## config.mk

```make
export PLATFORM = ihp-sg13g2
export DESIGN_NAME = alu_exec_stage
export DESIGN_NICKNAME = d
export VERILOG_FILES = /design/src/rtl/alu_exec_stage.sv
export SDC_FILE = /design/constraint.sdc
export NUM_CORES = 1
export LEC_CHECK = 0
export ABC_CLOCK_PERIOD_IN_PS = 3400
export BUFFER_PORTS_ARGS = -buffer_cell sg13g2_buf_4
export CORE_ASPECT_RATIO = 1.75
export CORE_UTILIZATION = 49
export CTS_CLUSTER_SIZE = 5
export DETAILED_ROUTE_END_ITERATION = 16
export HOLD_SLACK_MARGIN = 0.08
export PLACE_DENSITY = 0.69
export SYNTH_ARGS = -nofsm -noshare
export SYNTH_HDL_FRONTEND = slang
export SYNTH_SLANG_ARGS = --single-unit
```

## constraint.sdc

```tcl
create_clock -name clk -period 3.4 [get_ports clk]
set_input_delay 0.34 -clock clk [delete_from_list [all_inputs] [get_ports clk]]
set_output_delay 0.34 -clock clk [all_outputs]
set_load 0.05 [all_outputs]
```

## src/rtl/alu_exec_stage.sv

```systemverilog
// alu_exec_stage: registered ALU execute stage with valid/ready handshake.
// Single-cycle ops: ADD, SUB, AND, OR, SLT. Unsupported codes complete with Illegal=1.
// Optional multiplier, enabled by the ALU_EXEC_MUL_EN macro: a shift-add unit
// that retires one multiplier bit per cycle over WIDTH cycles.
module alu_exec_stage #(
    parameter int WIDTH = 32
) (
    input  logic             clk,
    input  logic             rst,
    input  logic             in_valid,
    output logic             in_ready,
    input  logic [2:0]       ALU_CNTL,
    input  logic [WIDTH-1:0] SrcA,
    input  logic [WIDTH-1:0] SrcB,
    output logic             out_valid,
    input  logic             out_ready,
    output logic [WIDTH-1:0] Result,
    output logic             Zero,
    output logic             Illegal,
    output logic             Busy
);

    localparam logic [2:0] OP_ADD = 3'b000;
    localparam logic [2:0] OP_SUB = 3'b001;
    localparam logic [2:0] OP_AND = 3'b010;
    localparam logic [2:0] OP_OR  = 3'b011;
    localparam logic [2:0] OP_SLT = 3'b101;

    logic             out_valid_q, out_valid_d;
    logic [WIDTH-1:0] result_q, result_d;
    logic             zero_q, zero_d;
    logic             illegal_q, illegal_d;
    logic [WIDTH-1:0] alu_res;
    logic             alu_ill;
    logic             accept;

`ifdef ALU_EXEC_MUL_EN
    localparam logic [2:0] OP_MUL = 3'b100;
    localparam int CW = $clog2(WIDTH);

    typedef enum logic {IDLE, MUL} state_t;

    state_t           state_q, state_d;
    logic [CW-1:0]    cnt_q, cnt_d;
    logic [WIDTH-1:0] acc_q, acc_d;
    logic [WIDTH-1:0] mcand_q, mcand_d;
    logic [WIDTH-1:0] mplier_q, mplier_d;
    logic [WIDTH-1:0] acc_step;

    assign in_ready = (state_q == IDLE) && (!out_valid_q || out_ready);
    assign Busy     = (state_q == MUL);
`else
    // Without the multiplier there is only an idle state, so no state register.
    assign in_ready = !out_valid_q || out_ready;
    assign Busy     = 1'b0;
`endif

    assign accept    = in_valid && in_ready;
    assign out_valid = out_valid_q;
    assign Result    = result_q;
    assign Zero      = zero_q;
    assign Illegal   = illegal_q;

    // Single-cycle datapath; unsupported codes yield a zero result and the illegal flag.
    always_comb begin
        alu_res = '0;
        alu_ill = 1'b0;
        case (ALU_CNTL)
            OP_ADD:  alu_res = SrcA + SrcB;
            OP_SUB:  alu_res = SrcA - SrcB;
            OP_AND:  alu_res = SrcA & SrcB;
            OP_OR:   alu_res = SrcA | SrcB;
            OP_SLT:  alu_res = {{(WIDTH-1){1'b0}}, ($signed(SrcA) < $signed(SrcB))};
            default: alu_ill = 1'b1;
        endcase
    end

    // Next-state: output hold/consume, single-cycle retire, multiply iteration.
    always_comb begin
        out_valid_d = out_valid_q;
        result_d    = result_q;
        zero_d      = zero_q;
        illegal_d   = illegal_q;
        if (out_valid_q && out_ready)
            out_valid_d = 1'b0;
`ifdef ALU_EXEC_MUL_EN
        state_d  = state_q;
        cnt_d    = cnt_q;
        acc_d    = acc_q;
        mcand_d  = mcand_q;
        mplier_d = mplier_q;
        acc_step = mplier_q[0] ? acc_q + mcand_q : acc_q;
        if (state_q == MUL) begin
            acc_d    = acc_step;
            mcand_d  = mcand_q << 1;
            mplier_d = mplier_q >> 1;
            cnt_d    = cnt_q + 1'b1;
            // Last multiplier bit: retire the product straight from the adder.
            if (cnt_q == CW'(WIDTH-1)) begin
                state_d     = IDLE;
                cnt_d       = '0;
                out_valid_d = 1'b1;
                result_d    = acc_step;
                zero_d      = (acc_step == '0);
                illegal_d   = 1'b0;
            end
        end else if (accept && ALU_CNTL == OP_MUL) begin
            state_d  = MUL;
            cnt_d    = '0;
            acc_d    = '0;
            mcand_d  = SrcA;
            mplier_d = SrcB;
        end else
`endif
        if (accept) begin
            out_valid_d = 1'b1;
            result_d    = alu_res;
            zero_d      = (alu_res == '0);
            illegal_d   = alu_ill;
        end
    end

    // State registers with asynchronous reset; reset also aborts a multiply.
    always_ff @(posedge clk or posedge rst) begin
        if (rst) begin
            out_valid_q <= 1'b0;
            result_q    <= '0;
            zero_q      <= 1'b0;
            illegal_q   <= 1'b0;
`ifdef ALU_EXEC_MUL_EN
            state_q     <= IDLE;
            cnt_q       <= '0;
            acc_q       <= '0;
            mcand_q     <= '0;
            mplier_q    <= '0;
`endif
        end else begin
            out_valid_q <= out_valid_d;
            result_q    <= result_d;
            zero_q      <= zero_d;
            illegal_q   <= illegal_d;
`ifdef ALU_EXEC_MUL_EN
            state_q     <= state_d;
            cnt_q       <= cnt_d;
            acc_q       <= acc_d;
            mcand_q     <= mcand_d;
            mplier_q    <= mplier_d;
`endif
        end
    end

endmodule

```

==> results.sh, run 1 <==
export IMPL_status="completed"
export IMPL_power_density_nw_per_um2=136
export IMPL_ys_ff_latch=35
export IMPL_p_leak_uw=0.729
export IMPL_synth_warning_count=1
export IMPL_hold_violations=0
export IMPL_cts_buffer_depth=2
export IMPL_via_per_inst=7.08
export IMPL_grt_pass1_vias=7383
export IMPL_synth_top_area_share_pct=14.1
export IMPL_syn_area_per_cell_sq_um=11.2
export IMPL_clkPwrFrac_pct=17.4
export IMPL_postCtsHoldBufs=0
export IMPL_overflow=0
export IMPL_switchingPower_uw=653
export IMPL_path_depth=16
export IMPL_initial_core_util_pct=50.4
export IMPL_max_slew_worst_pin_slew_ps=612
export IMPL_max_cap_violations=0
export IMPL_final_common_cell="o21ai_1"
export IMPL_area_growth_pct=9.02
export IMPL_path_max_fanout=8
export IMPL_r2r_end="Result[16]"
export IMPL_rsz0062_at_grt="false"
export IMPL_hold_path_class="register to register"
export IMPL_drt_pass1_iterations=5
export IMPL_syn_nets=1155
export IMPL_cts_tree="done"
export IMPL_drv_fanout=0
export IMPL_ant_nets=0
export IMPL_worstSetupStartpoint="SrcA[10]"
export IMPL_clk_latency_ps=170
export IMPL_cp_endpoint="Zero"
export IMPL_critPathSlowestCell="nand4_1"
export IMPL_r2r_start="out_valid"
export IMPL_synth_top_area_cell="dfrbpq_1"
export IMPL_pwr_share_comb_pct=45.4
export IMPL_place_inst=1175
export IMPL_drtIter0Drc=872
export IMPL_worst_ep_arrival_time_ps=3100
export IMPL_path_class="primary input to register"
export IMPL_grt_pass1_wl_mm=50.9
export IMPL_r2r_slack_ps=1610
export IMPL_vdd_drop_max_mv=2.20
export IMPL_period_needed_ps=3070
export IMPL_postCtsSetupBuffers=0
export IMPL_drc=0
export IMPL_cts_resized=0
export IMPL_htreeDepth=3
export IMPL_syn_inst=1084
export IMPL_netlist_area_sq_um=12200
export IMPL_yosysUniqueCellTypes=44
export IMPL_min_from="Result[28]"
export IMPL_via_count=8422
export IMPL_cp_num_buf_inv=2
export IMPL_swShare_pct=36.1
export IMPL_slew_viol_final=0
export IMPL_tap_cells=0
export IMPL_crit_required_ps=3440
export IMPL_setup_viol=0
export IMPL_max_stage_delay_ps=390
export IMPL_startpoint_type="primary input"
export IMPL_cts_root_buf="buf_8"
export IMPL_die_h_microns=244
export IMPL_synth_flop_cell="dfrbpq_1"
export IMPL_post_route_period_util_pct=90.2
export IMPL_ios=108
export IMPL_fin_setup_tns_ps=0
export IMPL_antenna_cells=0
export IMPL_ys_top_cells_by_area="dfrbpq_1 14%, o21ai_1 10%, nand2_1 6.7%, nor2_1 6.1%, a21oi_1 5.3%"
export IMPL_gp_congestion=0.530
export IMPL_n_fill_cell=1538
export IMPL_antenna_found_initial=0
export IMPL_final_cells=1189
export IMPL_seq_area_frac_synth_pct=14.1
export IMPL_relSlewSlack_pct=75.6
export IMPL_clk_pin_slew_ps=30
export IMPL_internal_power_uw=1160
export IMPL_final_cell_mix="141 x o21ai_1, 112 x nand2_1, 106 x buf_4"
export IMPL_port_buffers=106
export IMPL_wire_per_inst_microns=28.5
export IMPL_core_sq_um=24200
export IMPL_cts_buffers=9
export IMPL_dp_hpwl_mm=28.6
export IMPL_pwr_share_seq_pct=37.2
export IMPL_dieArea_sq_um=37600
export IMPL_nNetsFinal=1257
export IMPL_drive_gt1_share_pct=11.8
export IMPL_totalWireLength_mm=33.9
export IMPL_path_cells="buf_4 -> buf_1 -> nand2b_1 -> o21ai_1 -> o21ai_1 -> nand3_1 -> nor4_1 -> a22oi_1 -> o21ai_1 -> nand4_1 -> nand4_1 -> nand4_1 -> mux2_2 -> a221oi_1 -> nand4_1 -> o21ai_1"
export IMPL_grtUsageTotal_pct=11.9
export IMPL_max_freq_ghz=0.326
export IMPL_reg2reg_depth=8
export IMPL_fin_skew_ps=3.43
export IMPL_crit_family="simple AND/OR/NAND/NOR gates"
export IMPL_die_w_microns=154
export IMPL_crit_path_end_kind="register"
export IMPL_std_cell_rows=54
export IMPL_grt_max_degree=9
export IMPL_clock_sinks=35
## Yosys cell counts, types with 20 or more instances
cell / count
dfrbpq_1: 35
nand4_1: 22
a22oi_1: 26
inv_1: 44
and2_1: 26
nand3_1: 44
buf_8: 20
xnor2_1: 29
nand2b_1: 38
a21o_1: 25
nor3_1: 55
nor2b_1: 33
nor2_1: 103
mux2_1: 22
a21oi_1: 71
o21ai_1: 141
nand2_1: 112
a221oi_1: 41
buf_1: 55
## area by class of cell
cell class                 count  area, sq um  area share [%]
multi-input combinational    891         8840            66.5
timing repair buffer         203         2240            16.9
sequential                    35         1710            12.9
inverter                      45          247            1.86
clock buffer                   9          212            1.60
clock inverter                 5         27.2           0.205
tie                            1         7.26          0.0546
## metrics by stage
| step | total power (uW) | worst slack (ps) | area [sq um] | utilization (%) | hold slack, ps |
|---|---|---|---|---|---|
| after floorplan | 1250 | 769 | 12200 | - | 404 |
| final | 1810 | 334 | 13300 | 54.9 | 286 |
| after detailed placement | 1490 | 216 | 13100 | 53.9 | 278 |
| after global routing | 1900 | 133 | 13300 | 54.9 | 304 |
| after CTS | 1810 | 393 | 13300 | 54.9 | 287 |
| after global placement | 1490 | 280 | 13100 | 53.9 | 274 |
## worst register-to-register path, stage delays in order, from the launching register on
cell	delay, ps
dfrbpq_1	190
nand2b_1	100
nand2_1	160
buf_1	190
buf_1	210
buf_1	200
buf_1	200
buf_1	220
mux2_1	200
## metal layers
metal	global-route usage, %	wire length (microns)
Metal2	34.1	17400
Metal4	1.17	4080
Metal3	14.8	12400
Metal5	0	34
## sequential cells by signal, indices dropped and copies added (netlist names)
register / count
Illegal: 1
out_valid: 1
Result: 32
Zero: 1
## logic make-up after synthesis
group                  count (synthesis)  share of synthesized area, %
AND/OR/NAND/NOR                      516                          37.7
AO/OA/AOI/OAI                        307                          25.9
buffers and inverters                157                          13.4
XOR/XNOR                              44                          5.24
flip-flops                            35                          14.1
multiplexers                          24                          3.60
other                                  1                        0.0595
## worst min path at each step
stage / end / slack [ps] / depth (start not counted)
2_1_floorplan: Zero / 400 / 2
3_3_place_gp: Illegal / 270 / 2
3_5_place_dp: Result[28] / 280 / 2
4_1_cts: Result[28] / 290 / 2
5_1_grt: Result[0] / 300 / 2
6_report: Result[28] / 290 / 2
## power groups by stage
stage	Sequential [uW]	Clock, uW	Combinational (uW)
after floorplan	773	0	476
after global placement	677	0	809
after detailed placement	677	0	815
after CTS	673	317	817
after global routing	677	331	887
final	673	314	822
No activity file was read; power rests on OpenSTA's default activity.
==> run 2: changes to the inputs <==
--- a/config.mk
+++ b/config.mk
@@ -5,14 +5,15 @@
 export SDC_FILE = /design/constraint.sdc
 export NUM_CORES = 1
 export LEC_CHECK = 0
+export ABC_AREA = 1
 export ABC_CLOCK_PERIOD_IN_PS = 3400
 export BUFFER_PORTS_ARGS = -buffer_cell sg13g2_buf_4
 export CORE_ASPECT_RATIO = 1.75
-export CORE_UTILIZATION = 49
+export CORE_UTILIZATION = 59
 export CTS_CLUSTER_SIZE = 5
 export DETAILED_ROUTE_END_ITERATION = 16
 export HOLD_SLACK_MARGIN = 0.08
-export PLACE_DENSITY = 0.69
+export PLACE_DENSITY = 0.84
 export SYNTH_ARGS = -nofsm -noshare
 export SYNTH_HDL_FRONTEND = slang
 export SYNTH_SLANG_ARGS = --single-unit
==> run 2 against run 1 <==
- die area down 35%
- clock power is 2% higher
- combinational power is 23% lower
- critical endpoint unchanged
- power shrank 9.8%
- final area is 23% lower
- synthesized area is 30% lower
- maximum frequency increased by 0.96%
- wire length decreased by 37%
- critical path depth is 18 higher
- sequential share of layout area up 3.8 points
==> results.sh, run 2 <==
export IMPL_gp_congestion=0.540
export IMPL_cts_tree="done"
export IMPL_ys_top_cells_by_area="dfrbpq_1 20%, nand2_1 12%, nor2_1 11%, nand2_2 9.3%, a21oi_1 8.3%"
export IMPL_clock_sinks=35
export IMPL_status="completed"
export IMPL_clk_latency_ps=170
export IMPL_startpoint_type="primary input"
export IMPL_relSlewSlack_pct=85.9
export IMPL_path_class="primary input to register"
export IMPL_final_cell_mix="135 x nand2_1, 126 x nor2_1, 106 x buf_4"
export IMPL_r2r_start="out_valid"
export IMPL_std_cell_rows=41
export IMPL_crit_family="simple AND/OR/NAND/NOR gates"
export IMPL_crit_path_end_kind="register"
export IMPL_ios=108
export IMPL_syn_inst=809
export IMPL_drv_fanout=0
export IMPL_synth_top_area_cell="dfrbpq_1"
export IMPL_die_w_microns=126
export IMPL_grt_pass1_vias=5205
export IMPL_area_growth_pct=20.8
export IMPL_yosysUniqueCellTypes=35
export IMPL_wl_metal4_mm=2.53
export IMPL_final_common_cell="nand2_1"
export IMPL_n_fill_cell=745
export IMPL_final_cells=943
export IMPL_hold_path_class="register to register"
export IMPL_syn_nets=880
export IMPL_antenna_cells=0
export IMPL_wire_per_inst_microns=22.8
export IMPL_critPathSlowestCell="o21ai_1"
export IMPL_largest_register_ffs=32
export IMPL_fin_setup_tns_ps=0
export IMPL_cts_buffer_depth=2
export IMPL_core_sq_um=14000
export IMPL_drtIter0Drc=488
export IMPL_cp_common_cell="nand2_1"
export IMPL_netlist_area_sq_um=8520
export IMPL_fin_skew_ps=5.12
export IMPL_dieArea_sq_um=24400
export IMPL_clk_pin_slew_ps=30
export IMPL_synth_warning_count=1
export IMPL_grt_pass1_wl_mm=33.8
export IMPL_cts_buffers=9
export IMPL_p_leak_uw=0.291
export IMPL_slew_viol_final=0
export IMPL_cts_root_buf="buf_8"
export IMPL_vdd_drop_max_mv=2.36
export IMPL_totalWireLength_mm=21.5
export IMPL_worstSetupStartpoint="SrcA[0]"
export IMPL_path_depth=34
export IMPL_drc=0
export IMPL_ant_nets=0
export IMPL_postCtsHoldBufs=0
export IMPL_max_freq_ghz=0.329
export IMPL_path_max_fanout=5
export IMPL_cp_endpoint="Zero"
export IMPL_place_inst=927
export IMPL_hold_violations=0
export IMPL_wl_metal3_mm=7.56
export IMPL_period_needed_ps=3040
export IMPL_ys_ff_latch=35
export IMPL_setup_viol=0
export IMPL_reg2reg_depth=24
export IMPL_drt_pass1_iterations=5
export IMPL_drive_gt1_share_pct=23.5
export IMPL_wl_metal2_mm=11.4
export IMPL_r2r_slack_ps=860
export IMPL_r2r_end="Zero"
export IMPL_nNetsFinal=1011
export IMPL_power_uw=1630
export IMPL_port_buffers=106
export IMPL_synth_top_area_share_pct=20.1
export IMPL_post_route_period_util_pct=89.3
export IMPL_via_per_inst=6.11
export IMPL_die_h_microns=194
export IMPL_antenna_found_initial=0
export IMPL_max_slew_worst_pin_slew_ps=355
export IMPL_overflow=0
export IMPL_initial_core_util_pct=60.9
export IMPL_max_cap_violations=0
export IMPL_worst_ep_arrival_time_ps=3090
export IMPL_power_density_nw_per_um2=159
export IMPL_synth_flop_cell="dfrbpq_1"
export IMPL_synth_common_cells="135 x nand2_1, 126 x nor2_1, 99 x inv_1"
export IMPL_multiInputGateArea_sq_um=5980
export IMPL_crit_required_ps=3460
export IMPL_cp_num_buf_inv=1
export IMPL_grt_max_degree=9
export IMPL_yosysMostFrequentCell="nand2_1"
export IMPL_tap_cells=0
export IMPL_htreeDepth=3
export IMPL_grtUsageTotal_pct=12.2
export IMPL_via_count=5764
export IMPL_max_stage_delay_ps=210
export IMPL_syn_area_per_cell_sq_um=10.5
export IMPL_register_area_sq_um=1710
export IMPL_seq_area_frac_synth_pct=20.1
export IMPL_dp_hpwl_mm=18.5
export IMPL_rsz0062_at_grt="false"
run 2: changes by cell type in the layout (fill, tap and decap cells not counted), sizes merged, moves of 21 or more:
cell / previous run / this run
a21o: 26 / 5
a221oi: 41 / 1
and2: 27 / 4
buf: 212 / 147
inv: 50 / 110
nand2: 114 / 208
nand3: 44 / 65
nand4: 22 / 1
nor2: 106 / 138
nor3: 56 / 8
o21ai: 141 / 45
run 2: how the worst min path moves through the flow:
stage | startpoint | end | slack [ps] | cells past startpoint
2_1_floorplan | Result[1] | Result[1] | 420 | 2
3_3_place_gp | Result[31] | Result[31] | 300 | 2
3_5_place_dp | Result[30] | Result[30] | 300 | 2
4_1_cts | Result[31] | Result[31] | 310 | 2
5_1_grt | Result[31] | Result[31] | 320 | 2
6_report | Result[31] | Result[31] | 300 | 2
run 2: where the power goes:
part	switching [uW]	total [uW]	internal, uW
registers	30.7	674	643
logic	391	637	246
clock network	123	321	199
run 2: stage by stage:
step	setup WS, ps	utilization (%)	area (sq um)	hold WS (ps)
after floorplan	788	-	8520	417
after global placement	323	71.7	10000	298
after detailed placement	228	71.7	10000	296
after CTS	406	73.4	10300	307
after global routing	25.9	73.6	10300	323
final	363	73.6	10300	303
run 2: worst reg2reg max path, delay by kind of cell (launching register included):
kind | cells | stage delay (ps)
simple gates | 24 | 2260
flops | 1 | 210
run 2: routing by layer:
metal   global-route usage (%)  up-vias  part of all wire [%]
Metal1                       -     2885                     -
Metal2                    35.3     2522                    53
Metal3                    14.6      351                    35
Metal4                    2.17        6                    12
Metal5                       0        -                 0.047
run 2: area by class of cell:
type                    count  area share, %
clock buffers               9           2.06
inverters                 105           5.66
clock inverters             5          0.264
flip-flops and latches     35           16.7
tie cells                   1         0.0705
repair buffers            138           17.2
multi-input cells         650           58.1
run 2: cells by family (layout without fill, tap and decap cells):
group | count (synthesis) | in the layout | share of synthesized area (%)
other | 1 | 1 | 0.0852
muxes | 18 | 18 | 3.88
buffers and inverters | 123 | 257 | 9.69
DFF | 35 | 35 | 20.1
and+or+nand+nor | 472 | 472 | 47.2
AOI/OAI and AO/OA | 140 | 140 | 15.6
xor gates and xnor gates | 20 | 20 | 3.41
run 2: what timing repair did:
action | CTS | global route
resized for setup | 0 | 1
setup buffers | 0 | 2
setup endpoints to repair | 0 | 1
hold endpoints to repair | 0 | 0
==> run 3: changes to the inputs <==
--- a/config.mk
+++ b/config.mk
@@ -14,6 +14,7 @@
 export DETAILED_ROUTE_END_ITERATION = 16
 export HOLD_SLACK_MARGIN = 0.08
 export PLACE_DENSITY = 0.84
+export SETUP_SLACK_MARGIN = 0.4
 export SYNTH_ARGS = -nofsm -noshare
 export SYNTH_HDL_FRONTEND = slang
 export SYNTH_SLANG_ARGS = --single-unit
==> run 3 against run 2 <==
- via count is 3.2% higher
- combinational power is 3.6% higher
- clock skew hardly changed
- register-to-register slack better by 40 ps
- die area stayed put
- sequential cell count stayed put
- non-clock buffer count is 26 higher
- core utilization is 2.3 points higher
- critical endpoint unchanged
==> results.sh, run 3 (synthesis gave the netlist of run 2 again) <==
export IMPL_hold_violations=0
export IMPL_max_stage_delay_ps=180
export IMPL_largest_register_ffs=32
export IMPL_path_class="primary input to register"
export IMPL_totalWireLength_mm=22.2
export IMPL_slew_viol_final=0
export IMPL_multiInputGateArea_sq_um=6050
export IMPL_drc=0
export IMPL_area_growth_pct=24.6
export IMPL_use_metal4_pct=2.17
export IMPL_final_common_cell="nand2_1"
export IMPL_max_cap_violations=0
export IMPL_core_sq_um=14000
export IMPL_die_w_microns=126
export IMPL_nNetsFinal=1037
export IMPL_cts_tree="done"
export IMPL_crit_path_end_kind="register"
export IMPL_p_leak_uw=0.276
export IMPL_std_cell_rows=41
export IMPL_crit_required_ps=3460
export IMPL_worstSetupStartpoint="SrcA[0]"
export IMPL_via_count=5948
export IMPL_via_per_inst=6.14
export IMPL_critPathSlowestCell="o21ai_1"
export IMPL_r2r_start="out_valid"
export IMPL_initial_core_util_pct=60.9
export IMPL_reg2reg_depth=24
export IMPL_drtIter0Drc=485
export IMPL_drt_pass1_iterations=4
export IMPL_cts_buffers=9
export IMPL_top_usage_layer="Metal2"
export IMPL_dp_hpwl_mm=18.5
export IMPL_r2r_end="Zero"
export IMPL_gp_congestion=0.540
export IMPL_final_cells=969
export IMPL_tap_cells=0
export IMPL_post_route_period_util_pct=86.1
export IMPL_fin_util_pct=75.9
export IMPL_clk_latency_ps=170
export IMPL_antenna_found_initial=0
export IMPL_ios=108
export IMPL_port_buffers=106
export IMPL_drv_fanout=0
export IMPL_grt_use_metal3_pct=14.6
export IMPL_antenna_cells=0
export IMPL_clk_pin_slew_ps=30
export IMPL_ant_nets=0
export IMPL_fin_skew_ps=5.15
export IMPL_r2r_slack_ps=900
export IMPL_wire_per_inst_microns=22.9
export IMPL_cp_endpoint="Zero"
export IMPL_vdd_drop_max_mv=4.19
export IMPL_cts_buffer_depth=2
export IMPL_period_needed_ps=2930
export IMPL_dieArea_sq_um=24400
export IMPL_overflow=0
export IMPL_fin_area_sq_um=10600
export IMPL_power_uw=1660
export IMPL_fin_setup_tns_ps=0
export IMPL_relSlewSlack_pct=87.0
export IMPL_register_area_sq_um=1710
export IMPL_clock_sinks=35
export IMPL_grt_max_degree=9
export IMPL_cp_common_cell="nand2_2"
export IMPL_worst_ep_arrival_time_ps=2980
export IMPL_place_inst=927
export IMPL_power_density_nw_per_um2=156
export IMPL_drive_gt1_share_pct=24.7
export IMPL_hold_path_class="register to register"
export IMPL_path_max_fanout=4
export IMPL_n_fill_cell=718
export IMPL_htreeDepth=3
export IMPL_startpoint_type="primary input"
export IMPL_setup_viol=0
export IMPL_max_slew_worst_pin_slew_ps=326
export IMPL_grt_pass1_vias=5205
export IMPL_grtUsageTotal_pct=12.2
export IMPL_postCtsHoldBufs=0
export IMPL_grt_pass1_wl_mm=33.8
export IMPL_rsz0062_at_grt="true"
export IMPL_cts_root_buf="buf_8"
export IMPL_final_cell_mix="127 x nand2_1, 123 x nor2_1, 104 x inv_1, 104 x buf_4, 81 x nand2_2"
export IMPL_die_h_microns=194
export IMPL_dpl_instance_area_sq_um=10000
export IMPL_use_metal2_pct=35.3
export IMPL_status="completed"
export IMPL_max_freq_ghz=0.342
## run 3: worst max-delay path: cells and delay by family
kind                      cells  cell delay [ps]
buffers and inverters         1               70
and+or+nand+nor              29             2120
AOI/OAI and AO/OA             3              350
xor gates and xnor gates      1              100
## run 3: layout make-up
cell class / count / share of cell area (%)
Multi-Input combinational cell: 650 / 57.0
Timing Repair Buffer: 164 / 19.1
Sequential cell: 35 / 16.2
Inverter: 105 / 5.49
Clock buffer: 9 / 2.00
Clock inverter: 5 / 0.256
Tie cell: 1 / 0.0684
## run 3: timing repair
| action | 4_1_cts | 5_1_grt |
|---|---|---|
| resized for setup | 0 | 21 |
| endpoints found under the hold margin | 0 | 0 |
| setup buffers | 0 | 28 |
| setup endpoints to repair | 0 | 6 |
## run 3: where the power goes
| part | internal, uW | switching [uW] |
|---|---|---|
| combinational | 258 | 402 |
| sequential | 643 | 30.5 |
| clock | 199 | 125 |
## run 3: worst min path at each step
| stage | start | end | slack (ps) | depth (start not counted) |
|---|---|---|---|---|
| 3_5_place_dp | Result[30] | Result[30] | 300 | 2 |
| 6_report | Result[30] | Result[30] | 310 | 2 |
| 3_3_place_gp | Result[31] | Result[31] | 300 | 2 |
| 2_1_floorplan | Result[1] | Result[1] | 420 | 2 |
| 5_1_grt | Result[30] | Result[30] | 320 | 2 |
| 4_1_cts | Result[31] | Result[31] | 310 | 2 |
## run 3: metal layers
metal   part of all wire [%]  routed length, microns
Metal4                    13                    2800
Metal2                    52                   11700
Metal3                    35                    7770
Metal5                0.0045                       1
## run 3: metrics by stage
| stage | hold WS (ps) | setup slack (ps) |
|---|---|---|
| finish | 306 | 474 |
| global route | 324 | 191 |
| CTS | 307 | 406 |
| detailed placement | 296 | 228 |
| global placement | 298 | 323 |
| floorplan | 417 | 788 |
